$ cat src/rtl/onehot_encoder_pkg.sv
`default_nettype none
// ============================================================================
//  Module      : onehot_encoder_pkg
//  Description : Shared constants and types for the registered 4-to-2
//                one-hot encoder and its combinational priority core.
//  Revision    : 1.0 - initial release
// ============================================================================
package onehot_encoder_pkg;

  // Input word width; the encoder is only defined for a 4-bit one-hot word.
  localparam int ENC_N     = 4;
  // Code width, equal to $clog2(ENC_N).
  localparam int ENC_W     = 2;
  // Width of the saturating transfer counter.
  localparam int ENC_CNT_W = 8;

  typedef logic [ENC_W-1:0] enc_code_t;

  // Output stage occupancy: EMPTY has nothing pending, FULL holds a result.
  typedef enum logic [0:0] {
    ENC_EMPTY = 1'b0,
    ENC_FULL  = 1'b1
  } enc_state_e;

endpackage : onehot_encoder_pkg
`default_nettype wire

$ cat src/rtl/onehot_prio_enc.sv
`default_nettype none
// ============================================================================
//  Module      : onehot_prio_enc
//  Description : Purely combinational lowest-set-bit priority encoder.
//                Produces the binary index of the lowest set bit, a flag for
//                an all-zero word and a multi-hot flag.
//  Config      : ONEHOT_ENCODER_ERRCHK_EN - when defined, multi_o reports a
//                population count of two or more; when undefined the check
//                is absent and multi_o is constant 0.
//  Revision    : 1.0 - initial release
// ============================================================================
module onehot_prio_enc
  import onehot_encoder_pkg::*;
#(
  parameter int N = ENC_N,
  parameter int W = ENC_W
) (
  input  logic [N-1:0] d_i,
  output logic [W-1:0] code_o,
  output logic         zero_o,
  output logic         multi_o
);

  // Scan from the top down so the last hit, the lowest set bit, wins.
  always_comb begin
    code_o = '0;
    for (int i = N - 1; i >= 0; i--) begin
      if (d_i[i]) begin
        code_o = W'(i);
      end
    end
  end

  // An all-zero word encodes to index 0, so it needs its own flag.
  assign zero_o = ~|d_i;

`ifdef ONEHOT_ENCODER_ERRCHK_EN
  // Two or more set bits make the word multi-hot.
  assign multi_o = ($countones(d_i) > 1);
`else
  assign multi_o = 1'b0;
`endif

endmodule : onehot_prio_enc
`default_nettype wire

$ cat src/rtl/onehot_encoder.sv
`default_nettype none
// ============================================================================
//  Module      : onehot_encoder
//  Description : Registered 4-to-2 one-hot encoder with valid/ready on both
//                sides. A word accepted on the input appears as a registered
//                code one cycle later, with zero and multi-hot flags and a
//                saturating count of accepted words. in_ready depends only on
//                the registered output state and out_ready.
//  Config      : ONEHOT_ENCODER_ERRCHK_EN - enables the multi-hot check that
//                drives err; when undefined err is constant 0.
//  Revision    : 1.0 - initial release
// ============================================================================
module onehot_encoder
  import onehot_encoder_pkg::*;
#(
  parameter int N     = ENC_N,
  parameter int W     = ENC_W,
  parameter int CNT_W = ENC_CNT_W
) (
  input  logic             clk,
  input  logic             rst,
  input  logic             in_valid,
  output logic             in_ready,
  input  logic [N-1:0]     d,
  output logic             out_valid,
  input  logic             out_ready,
  output logic [W-1:0]     code,
  output logic             zero,
  output logic             err,
  output logic [CNT_W-1:0] xfer_cnt
);

  enc_state_e       state_q;
  enc_state_e       state_d;
  logic [W-1:0]     code_q;
  logic             zero_q;
  logic             err_q;
  logic [CNT_W-1:0] cnt_q;
  logic [CNT_W-1:0] cnt_d;

  logic [W-1:0]     w_enc_code;
  logic             w_enc_zero;
  logic             w_enc_multi;
  logic             w_accept;
  logic             w_cnt_sat;

  onehot_prio_enc #(
    .N (N),
    .W (W)
  ) u_prio_enc (
    .d_i     (d),
    .code_o  (w_enc_code),
    .zero_o  (w_enc_zero),
    .multi_o (w_enc_multi)
  );

  // The output stage can take a word when empty or when it drains this cycle.
  assign out_valid = (state_q == ENC_FULL);
  assign in_ready  = !out_valid || out_ready;
  assign w_accept  = in_valid && in_ready;

  // Occupancy transitions: fill on accept, empty only on drain without refill.
  always_comb begin
    state_d = state_q;
    case (state_q)
      ENC_EMPTY: begin
        if (w_accept) begin
          state_d = ENC_FULL;
        end
      end
      ENC_FULL: begin
        if (out_ready && !w_accept) begin
          state_d = ENC_EMPTY;
        end
      end
      default: begin
        state_d = ENC_EMPTY;
      end
    endcase
  end

  // State and result register; results load only on accept and otherwise hold.
  always_ff @(posedge clk or posedge rst) begin
    if (rst) begin
      state_q <= ENC_EMPTY;
      code_q  <= '0;
      zero_q  <= 1'b0;
      err_q   <= 1'b0;
    end else begin
      state_q <= state_d;
      if (w_accept) begin
        code_q <= w_enc_code;
        zero_q <= w_enc_zero;
        // With the check compiled out w_enc_multi is constant 0, so this
        // flop never leaves its reset value and folds to a tie-off.
        err_q  <= w_enc_multi;
      end
    end
  end

  assign code = code_q;
  assign zero = zero_q;
  assign err  = err_q;

  // Saturating increment: stop at all-ones rather than wrap.
  assign w_cnt_sat = &cnt_q;

  always_comb begin
    cnt_d = cnt_q;
    if (w_accept && !w_cnt_sat) begin
      cnt_d = cnt_q + CNT_W'(1);
    end
  end

  // Transfer counter register.
  always_ff @(posedge clk or posedge rst) begin
    if (rst) begin
      cnt_q <= '0;
    end else begin
      cnt_q <= cnt_d;
    end
  end

  assign xfer_cnt = cnt_q;

endmodule : onehot_encoder
`default_nettype wire

$ cat config.mk
export PLATFORM = ihp-sg13g2
export DESIGN_NAME = onehot_encoder
export DESIGN_NICKNAME = d
export VERILOG_FILES = /design/src/rtl/onehot_encoder_pkg.sv /design/src/rtl/onehot_prio_enc.sv /design/src/rtl/onehot_encoder.sv
export SDC_FILE = /design/constraint.sdc
export NUM_CORES = 1
export LEC_CHECK = 0
export BUFFER_PORTS_ARGS = -buffer_cell sg13g2_buf_2
export CORE_AREA = 18 18 81 84
export CTS_BUF_LIST = sg13g2_buf_8
export DETAILED_ROUTE_END_ITERATION = 12
export DIE_AREA = 0 0 99 102
export REMOVE_ABC_BUFFERS = 1
export SETUP_SLACK_MARGIN = 0.1
export SYNTH_ARGS = -nofsm -noshare
export SYNTH_HDL_FRONTEND = slang
export SYNTH_HIERARCHICAL = 1
export SYNTH_SLANG_ARGS = --single-unit
export TNS_END_PERCENT = 50
$ cat constraint.sdc
create_clock -name clk -period 2.7 [get_ports clk]
set_input_delay 0.405 -clock clk [delete_from_list [all_inputs] [get_ports clk]]
set_output_delay 0.405 -clock clk [all_outputs]
set_load 0.01 [all_outputs]
[Yosys cells after proc, flatten, opt, wreduce, memory -nomap -nowiden]
Cells that the tools add are included.
Cells by class
  add/sub/neg operators: 1
  mux-type cells: 7
  bitwise logic cells: 1
  reductions and logical operators: 10
Operator list (count)
  $add 8x1->8 const B: 1
  $mux 2: 4
  $reduce_and 8->1: 1
  $logic_not 1->1: 4
  $reduce_or 4->1: 1
  $logic_and 1x1->1: 3
  $mux 1: 2
  $pmux 1 s2: 1
  $logic_or 1x1->1: 1
  $not 1->1: 1
Storage, ports and cells
  bits in registers: 12
  bits of input ports: 8
  output and inout bits: 14

[Longest topological paths before layout]
Gate-level depths: netlist of run 1.
  depth after elaboration: 7
  depth in mapped cells: 5

[Hierarchy]
Netlist of run 1, hierarchy kept.
Modules (own cells, without submodules)
  onehot_encoder: instances 1, cells an instance 47, area each 1054.2 µm², sequential area each 636.9 µm²
  onehot_prio_enc: instances 1, cells an instance 8, area each 81.6 µm², sequential area each 0.0 µm²

[Least setup slack after synthesis of run 1]
No wires, ideal clock.
  path kind: input-to-reg
  start: in out_ready
  end: reg cnt_q[6], in the netlist xfer_cnt[6]
  setup time: 0.122 ns
  data arrival time: 0.981 ns
  required time: 2.578 ns
  path slack: 1.596 ns
  stages: 5
  cells stage by stage: nand2b_2 > and2_1 > buf_8 > and3_2 > mux2_1
Between the ends
  word-level cells in the longest chain between the ends: 3
Ends and longest elaborated chain
  from (decl): line onehot_encoder.sv:26  | input logic out_ready,
  $logic_or 1x1->1: line onehot_encoder.sv:59  | assign in_ready = !out_valid || out_ready;
  $logic_and 1x1->1: line onehot_encoder.sv:60  | assign w_accept = in_valid && in_ready;
  $logic_and 1x1->1: line onehot_encoder.sv:110  | if (w_accept && !w_cnt_sat) begin
  to (signal assigned): line onehot_encoder.sv:120  | cnt_q <= cnt_d;
  to (decl): line onehot_encoder.sv:38  | logic [CNT_W-1:0] cnt_q;
Every way passes these cells.
A chain may end at the register's enable or synchronous reset.

[Worst setup path after layout of run 1]
  start: in out_ready
  end: out in_ready
Between the ends
  word-level cells in the longest chain between the ends: 1
Ends and longest elaborated chain
  $logic_or 1x1->1: line onehot_encoder.sv:59
  to (decl): line onehot_encoder.sv:23  | output logic in_ready,
Every way passes these cells.

==> results of run 1 <==
==> metal layers <==
metal | share of wire, % | routed length, um | track usage, %
Metal4 | 0.38 | 8 | 0
Metal5 | 0 | 0 | 0
Metal2 | 52 | 1110 | 7.85
Metal3 | 47 | 1000 | 4.83
==> worst reg2reg max path, delay by kind of cell, from the launching register on <==
family,cells,stage delay [ns]
simple gates,3,0.47
flops,1,0.22
mux,1,0.16
==> through the flow <==
stage | cell area, um^2 | utilization, % | cells | hold slack [ns] | worst slack (ns)
floorplan | 1100 | - | 53 | 0.294 | 1.56
global placement | 1310 | 32.7 | 76 | 0.285 | 1.56
detailed placement | 1310 | 32.7 | 76 | 0.298 | 1.51
CTS | 1390 | 34.6 | 80 | 0.308 | 1.62
global route | 1390 | 34.6 | 80 | 0.324 | 1.59
finish | 1390 | 34.6 | 80 | 0.300 | 1.62
==> power by group through the flow <==
stage / clock network (W) / registers [W] / logic (W)
final: 0.000127 / 0.000368 / 0.000115
after global routing: 0.000141 / 0.000376 / 0.000128
after CTS: 0.000131 / 0.000370 / 0.000119
after detailed placement: 0 / 0.000372 / 0.000118
after global placement: 0 / 0.000370 / 0.000117
after floorplan: 0 / 0.000373 / 0.0000505
==> final timing paths <==
check	slack, ns	startpoint	endpoint	cells after the start
min	0.30	xfer_cnt[1]$_DFFE_PP0P_	xfer_cnt[1]$_DFFE_PP0P_	1
min in group asynchronous	0.63	rst	xfer_cnt[1]$_DFFE_PP0P_	2
min reg2reg	0.30	xfer_cnt[1]$_DFFE_PP0P_	xfer_cnt[1]$_DFFE_PP0P_	1
max reg2reg	1.72	xfer_cnt[0]$_DFFE_PP0P_	xfer_cnt[6]$_DFFE_PP0P_	4
max	1.62	out_ready	in_ready	3
max in group asynchronous	1.79	rst	xfer_cnt[7]$_DFFE_PP0P_	3
==> sequential cells by signal (all words and copies together) (netlist names) <==
signal / count
zero: 1
code: 2
out_valid: 1
err: 1
xfer_cnt: 8
==> kinds of logic (layout without fill, tap and decap cells) <==
family,count (synthesis),in the layout,synth area share [%]
and+or+nand+nor,20,20,19.0
DFF,13,13,56.1
AOI/OAI and AO/OA,7,7,6.39
muxes,7,7,11.2
buffers and inverters,5,30,4.15
xor gates and xnor gates,2,2,2.56
other,1,1,0.639
==> synthesized netlist by cell type, drive strengths merged <==
master,number,area share (%)
and2,2,1.8
nand2b,4,3.7
inv,3,1.4
a21oi,5,4.5
o21ai,1,0.80
and3,1,1.1
nand2,4,2.6
nor4,1,1.9
nand4,2,1.9
xnor2,2,2.6
a21o,1,1.1
nand3,1,0.80
tielo,1,0.64
mux2,7,11
nor2,1,0.64
and4,3,3.8
nor3,1,0.80
dfrbpq,13,56
buf,2,2.7
==> final cells by class <==
type	instances	area [um^2]
Sequential cell	13	637
Timing Repair Buffer	23	205
Fill cell	270	2620
Tie cell	1	7.26
Clock inverter	1	5.44
Multi-Input combinational cell	36	445
Clock buffer	3	70.8
Inverter	3	16.3
==> cells in the final DEF (no fill, tap or decap), types with 3 or more instances in the layout <==
master | netlist | final
dfrbpq_1 | 13 | 13
a21oi_1 | 4 | 4
buf_8 | 1 | 3
mux2_1 | 7 | 7
nand2b_1 | 3 | 3
inv_1 | 3 | 4
and4_1 | 3 | 3
buf_2 | 0 | 21
nand2_1 | 4 | 4
==> impl_results.md, run 1 <==
- Status: finished, final reports clean
- Crit path cell chain: buf_2 > nand2b_2 > buf_2
- Worst VDD drop: approximately 1300 uV
- Core area: 4010 um^2
- Vias: roughly 470
- Final cycle utilization of the critical path: between 40% and 50%
- Die X: between 90 and 100 um
- Cell variety after synth: 23
- Critical-path top delay cell: nand2b_2
- Sequential area share after synthesis: approximately 56%
- Crit path buf inv count: 2
- Largest net degree at the start of global routing: 9
- Minimum clock period after layout: between 1 and 1.5 ns
- DRC: 0
- Gpl congestion: 0.452
- TAP cells: 0
- Hpwl dp: between 1.5 and 2 mm
- Ant diodes: 0
- Sw power: roughly 0.00013 W
- Worst skew pair latency: around 0.13 ns
- Tot Pwr: 0.000611 W
- Die H: 102 um
- Clock power frac: about a fifth
- Setup CP Type: in2out
- Worst Path Arrival: 0.68 ns
- Setup crit end kind: primary output
- Grt ovf: 0
- Syn Inst Count: 55
- Drt via density: around 6
- CTS H-tree lvls: 1
- Lkg Pwr: about 170 nW
- Setup Skew: approximately 0.0019 ns
- Setup_tns: 0 ns
- Slew margin rel.: 91.6%
- Pins Over Slew Limit: 0
- Max-Cap Viols: 0
- Buffers on Ports: 21
- Most used cell, CP: buf_2
- Cell Area, Synth: roughly 1100 um^2
- P&R area growth vs syn: 22.0%
- CTS tree: built
- Clk root buf: buf_8
- Total die area: between 10000 and 15000 um^2
- First-pass GRT wire length: 3.35 mm
- Clock slew at reported path FFs: 0.03 ns
- Achievable frequency: about 920 MHz
- Hold-fix buffers at CTS: 0
- Yosys warns: 4
- I/O pin count: 22
- GRT Resource Usage Total: between 3 and 4%
- Flops & latches, synth: 13
- Num CTS Buffers: 3
- Max-fanout violation count: 0
- Synth Area per Inst: approximately 21 um^2
- CP Launch Type: input pin
- Internal: around 0.00048 W
- First-pass iteration count of the detailed router: 4
- Data required time of the critical path: 2.30 ns
- Net count, final: 89
- CTS resizes: 0
- Number of global-route vias before repair: 503
- Final setup violating endpoints: 0
- Fraction of layout cells with a size suffix above 1: a little over a third
- Initial antenna violation count: 0
- Final Hold Violating Endpoints: 0
- Rows: 17
- Drt initial violations: 29
- Max incr delay on CP: approximately 0.12 ns
- Least-Margin Pin Slew: about 0.21 ns
- Unrepaired setup endpoints after global routing: no
- Post-CTS setup buffers: 0
- Routed len/inst: between 20 and 30 um
- Clock Sinks: 13
- CP max FO: 4
- Cell family with most CP delay: buffers and inverters
- Logic pwr share: 18.8%
- Net Sw Frac: between 20% and 30%
- CTS max path bufs: 2
- PwrDens: between 400 and 500 nW/um^2
- Worst hold path type: reg2reg
- Sequential share of power: approximately three fifths
- Initial Utilization: between 20 and 30%
- Wirelength, routed: between 2 and 2.5 mm
- Post-route ant nets: 0
Power figures use the tool's default switching activity.
==> inputs of run 2 (changes only) <==
==> constraint.sdc (replaced) <==
create_clock -name clk -period 1.1 [get_ports clk]
set_input_delay 0.165 -clock clk [delete_from_list [all_inputs] [get_ports clk]]
set_output_delay 0.165 -clock clk [all_outputs]
set_load 0.01 [all_outputs]
==> impl_results.md, run 2 (synthesis results as in run 1) <==
- Status: finished, final reports clean
- Grt ovf: 0 (unchanged)
- Final Hold Violating Endpoints: 0 (unchanged)
- Clk root buf: buf_8
- CP Launch Type: flop
- Metal2 Resource Use GR: 7.24% (-0.61 points)
- Max reg flops: 8 (unchanged)
- Most frequent cells in the layout: buf_2, dfrbpq_1, mux2_1
- Worst VDD drop: 3180 uV (+150%)
- Vias: 453 (-3.0%)
- Hpwl dp: 1.70 mm (-2.6%)
- CTS max path bufs: 2 (unchanged)
- GR peak layer: Metal2
- DRC: 0 (unchanged)
- Metal4 GRT Util: 0% (unchanged)
- Drt via density: 5.66 (-3.0%)
- Wirelength, routed: 2.00 mm (-5.7%)
- Unrepaired setup endpoints after global routing: no
- Largest net degree at the start of global routing: 9 (unchanged)
- Post-route cell area: 1390 um^2 (+0.26%)
- Lkg Pwr: 172 nW (+1.5%)
- Post-route ant nets: 0 (unchanged)
- Die H: 102 um (unchanged)
- PwrDens: 1080 nW/um^2 (+140%)
- Core area: 4010 um^2 (unchanged)
- Post-CTS setup buffers: 0 (unchanged)
- Least-Margin Pin Slew: 0.200 ns (-0.00968 ns)
- Crit path buf inv count: 0 (-2)
- Initial antenna violation count: 0 (unchanged)
- I/O pin count: 22 (unchanged)
- Pins Over Slew Limit: 0 (unchanged)
- Tot Pwr: 0.00150 W (+150%)
- Ant diodes: 0 (unchanged)
- Max incr delay on CP: 0.20 ns (+0.08 ns)
- Num CTS Buffers: 3 (unchanged)
- P&R area growth vs syn: 22.4%
- FILL cells: 259 (-4.1%)
- Clock Sinks: 13 (unchanged)
- Worst hold path type: in2reg
- Number of global-route vias before repair: 482 (-4.2%)
- Crit path cell chain: and2_2 > and4_1 > and3_2 > mux2_1
- Routed len/inst: 25.1 um (-5.7%)
- Minimum clock period after layout: between 0.9 and 1 ns
- TAP cells: 0 (unchanged)
- CTS tree: built
- Commonest non-fill, non-tap cell in the layout: buf_2
- Die X: 99 um (unchanged)
- Achievable frequency: 1060 MHz
- Placed cell area: 1310 um^2 (+0.14%)
- Setup crit end kind: flop
- CP max FO: 4 (unchanged)
- Metal3 GRT Util: 4.98% (+0.15 points)
- Finished Layout Cells: 80 (unchanged)
- Final setup violating endpoints: 0 (unchanged)
- CTS H-tree lvls: 1 (unchanged)
- CTS resizes: 0 (unchanged)
- Max-Cap Viols: 0 (unchanged)
- Buffers on Ports: 21 (unchanged)
- Setup CP Type: reg2reg
- Total die area: 10100 um^2 (unchanged)
- Final hold slack: 0.219 ns (-0.0810 ns)
- Clock slew at reported path FFs: 0.03 ns (about the same)
- Worst Path Arrival: 0.95 ns (+0.27 ns)
- First-pass GRT wire length: 3.28 mm (-2.2%)
- Cell family with most CP delay: simple AND/OR/NAND/NOR gates
- Final cycle utilization of the critical path: around 86%
- Initial Utilization: 28.3% (unchanged)
- Max-fanout violation count: 0 (unchanged)
- Setup_tns: 0 ns (unchanged)
- Worst skew pair latency: 0.13 ns (about the same)
- Hold-fix buffers at CTS: 0 (unchanged)
- Rows: 17 (unchanged)
- Placed Instances: 76 (unchanged)
- Net count, final: 89 (unchanged)
- Data required time of the critical path: 1.11 ns (-1.19 ns)
- Fraction of layout cells with a size suffix above 1: 38.8% (+2.5 points)
- GRT Resource Usage Total: 3.00% (-0.094 points)
- Setup Skew: 0.00203 ns (+0.000174 ns)
- Drt initial violations: 39 (+34%)
- Critical-path top delay cell: dfrbpq_1
- First-pass iteration count of the detailed router: 2 (-2)
- Gpl congestion: 0.457 (+0.97%)
- Slew margin rel.: 92.0% (+0.39 points)
==> run 2: cell count changes in the layout (fill, tap and decap cells not counted) <==
cell	delta
buf_1	-1
buf_2	+1
dfrbpq_1	-1
dfrbpq_2	+1
==> run 2: layout make-up <==
| class | instances | area, um^2 | share of cell area, % |
|---|---|---|---|
| clock buffers | 3 | 70.8 | 5.09 |
| repair buffers | 23 | 207 | 14.9 |
| clock inverters | 1 | 5.44 | 0.392 |
| inverters | 3 | 16.3 | 1.17 |
| tie cells | 1 | 7.26 | 0.522 |
| multi-input cells | 36 | 445 | 32.0 |
| flip-flops and latches | 13 | 639 | 46.0 |
==> run 2: metal layers <==
metal   wire [um]  part of all wire (%)
Metal2       1020                    51
Metal3        972                    49
Metal4         13                  0.65
Metal5          0                     0
==> run 2: worst paths after layout <==
check	startpoint	end	slack (ns)	cells past startpoint
worst max-delay path	xfer_cnt[1]$_DFFE_PP0P_	xfer_cnt[6]$_DFFE_PP0P_	0.15	4
worst min-delay path	in_valid	out_valid$_DFF_PP0_	0.22	2
worst max register to register	xfer_cnt[1]$_DFFE_PP0P_	xfer_cnt[6]$_DFFE_PP0P_	0.15	4
worst min register to register	xfer_cnt[0]$_DFFE_PP0P_	xfer_cnt[0]$_DFFE_PP0P_	0.29	1
max in group asynchronous	rst	xfer_cnt[1]$_DFFE_PP0P_	0.52	3
min in group asynchronous	rst	xfer_cnt[3]$_DFFE_PP0P_	0.41	2
==> run 2: worst reg2reg max path: stages (launching register included) <==
cell,delay (ns)
dfrbpq_1,0.20
and2_2,0.14
and4_1,0.18
and3_2,0.16
mux2_1,0.15
==> run 2: where the power goes <==
| group | total [W] | internal, W | switching [W] |
|---|---|---|---|
| combinational | 0.000285 | 0.000155 | 0.000131 |
| sequential | 0.000904 | 0.000817 | 0.0000869 |
| clock | 0.000309 | 0.000204 | 0.000105 |
| total | 0.00150 | 0.00118 | 0.000323 |
==> run 2: stage by stage <==
stage | utilization (%) | worst slack [ns]
after floorplan | - | 0.161
after global placement | 32.7 | 0.167
after detailed placement | 32.7 | 0.142
after CTS | 34.6 | 0.132
after global routing | 34.7 | 0.100
final | 34.7 | 0.153
==> inputs of run 3 (changes only) <==
==> constraint.sdc (replaced) <==
create_clock -name clk -period 1.2 [get_ports clk]
set_input_delay 0.18 -clock clk [delete_from_list [all_inputs] [get_ports clk]]
set_output_delay 0.18 -clock clk [all_outputs]
set_load 0.01 [all_outputs]
==> impl_results.md, run 3 (synthesis results as in run 1) <==
- Routed len/inst: 24.9 um (-0.65%)
- TAP cells: 0 (unchanged)
- Final Hold Violating Endpoints: 0 (unchanged)
- Worst hold path type: in2reg
- Worst reg2reg path startpoint: xfer_cnt[0]$_DFFE_PP0P_
- Fraction of layout cells with a size suffix above 1: 37.5% (-1.3 points)
- Final hold slack: 0.230 ns (+0.0112 ns)
- CP endpoint: xfer_cnt[6]$_DFFE_PP0P_
- Flop-to-flop setup slack: 0.24 ns (+0.08 ns)
- P&R area growth vs syn: 22.2%
- Clock slew at reported path FFs: 0.03 ns (about the same)
- CP Launch Type: flop
- Slew margin rel.: 92.3% (+0.26 points)
- PwrDens: 987 nW/um^2 (-8.4%)
- First-pass iteration count of the detailed router: 4 (+2)
- Vias: 457 (+0.88%)
- CTS H-tree lvls: 1 (unchanged)
- Sw power: 0.000296 W (-8.3%)
- Minimum clock period after layout: 0.964 ns (+0.0174 ns)
- FF-to-FF End: xfer_cnt[6]$_DFFE_PP0P_
- CP max FO: 4 (unchanged)
- Die X: 99 um (unchanged)
- Max reg flops: 8 (unchanged)
- Setup_tns: 0 ns (unchanged)
- Lkg Pwr: 171 nW (-0.73%)
- Die H: 102 um (unchanged)
- Post-route ant nets: 0 (unchanged)
- Achievable frequency: 1040 MHz (-1.8%)
- Commonest non-fill, non-tap cell in the layout: buf_2
- CP startpoint: xfer_cnt[0]$_DFFE_PP0P_
- Core area: 4010 um^2 (unchanged)
- Unrepaired setup endpoints after global routing: no
- Data required time of the critical path: 1.21 ns (+0.10 ns)
- Drt initial violations: 26 (-33%)
- Max-Cap Viols: 0 (unchanged)
- Num CTS Buffers: 3 (unchanged)
- Placed cell area: 1310 um^2 (unchanged)
- CTS resizes: 0 (unchanged)
- Largest net degree at the start of global routing: 9 (unchanged)
- Final setup violating endpoints: 0 (unchanged)
- Clock power frac: 21.0% (+0.4 points)
- Ant diodes: 0 (unchanged)
- Net Sw Frac: 21.6% (+0.070 points)
- Crit path buf inv count: 0 (unchanged)
- Hold-fix buffers at CTS: 0 (unchanged)
- Clock Sinks: 13 (unchanged)
- DRC: 0 (unchanged)
- Sequential share of power: 60.3% (about the same)
- Initial Utilization: 28.3% (unchanged)
- Worst path depth: 4 (unchanged)
- Critical-path top delay cell: dfrbpq_1
- Worst VDD drop: 3290 uV (+3.5%)
- Worst Path Arrival: 0.97 ns (+0.02 ns)
- Initial antenna violation count: 0 (unchanged)
- CTS tree: built
- Crit path cell chain: and2_2 > and4_1 > and3_2 > mux2_1
- GRT Resource Usage Total: 2.75% (-0.25 points)
- Most frequent cells in the layout: buf_2, dfrbpq_1, mux2_1
- Drt via density: 5.71 (+0.88%)
- Final cycle utilization of the critical path: 80.4% (-5.7 points)
- Setup CP Type: reg2reg
- Logic pwr share: 18.8% (-0.2 points)
- Clk root buf: buf_8
- CTS max path bufs: 2 (unchanged)
- Total die area: 10100 um^2 (unchanged)
- Cell family with most CP delay: simple AND/OR/NAND/NOR gates
- Grt ovf: 0 (unchanged)
- Wirelength, routed: 1.99 mm (-0.65%)
- Setup Skew: 0.000777 ns (-0.00125 ns)
- Worst skew pair latency: 0.13 ns (about the same)
- Gpl congestion: 0.455 (-0.33%)
- First-pass GRT wire length: 3.03 mm (-7.5%)
- Reg2Reg Depth: 4 (unchanged)
- Net count, final: 89 (unchanged)
- Pins Over Slew Limit: 0 (unchanged)
- Buffers on Ports: 21 (unchanged)
- Post-CTS setup buffers: 0 (unchanged)
- Rows: 17 (unchanged)
- Least-Margin Pin Slew: 0.193 ns (-0.00662 ns)
- I/O pin count: 22 (unchanged)
- Internal: 0.00107 W (-8.6%)
- Max-fanout violation count: 0 (unchanged)
- Setup crit end kind: flop
- Post-route cell area: 1390 um^2 (-0.13%)
- Number of global-route vias before repair: 452 (-6.2%)
- Status: finished, final reports clean
- Max incr delay on CP: 0.21 ns (about the same)
- Final design utilization: 34.6% (-0.045 points)
- Tot Pwr: 0.00137 W (-8.6%)
## run 3: metal layers
metal | GRT usage (%) | up-vias | wire, um
Metal2 | 6.96 | 203 | 1050
Metal5 | 0 | - | 0
Metal1 | - | 252 | -
Metal4 | 0 | 0 | 4
Metal3 | 4.31 | 2 | 937
## run 3: layout make-up
class,count,area (um^2)
clock buffer,3,70.8
inverter,3,16.3
multi-input combinational,36,445
tie,1,7.26
fill,259,2620
clock inverter,1,5.44
timing repair buffer,23,207
sequential,13,637
## run 3: power by group through the flow
stage                     Sequential, W  Combinational (W)  Clock [W]
after floorplan                0.000838           0.000114          0
after global placement         0.000827           0.000265          0
after detailed placement       0.000833           0.000262          0
after CTS                      0.000827           0.000265   0.000294
after global routing           0.000838           0.000286   0.000312
final                          0.000826           0.000257   0.000287
## run 3: worst min path at each step
stage | from | endpoint | slack [ns] | cells after the start
2_1_floorplan | in_valid | out_valid$_DFF_PP0_ | 0.28 | 1
3_3_place_gp | xfer_cnt[1]$_DFFE_PP0P_ | xfer_cnt[1]$_DFFE_PP0P_ | 0.28 | 1
3_5_place_dp | xfer_cnt[1]$_DFFE_PP0P_ | xfer_cnt[1]$_DFFE_PP0P_ | 0.29 | 1
4_1_cts | in_valid | out_valid$_DFF_PP0_ | 0.23 | 2
5_1_grt | in_valid | out_valid$_DFF_PP0_ | 0.23 | 2
6_report | in_valid | out_valid$_DFF_PP0_ | 0.23 | 2
## run 3: stage by stage
stage / setup slack [ns] / cells
floorplan: 0.261 / 53
global placement: 0.236 / 76
detailed placement: 0.195 / 76
CTS: 0.239 / 80
global route: 0.179 / 80
finish: 0.236 / 80
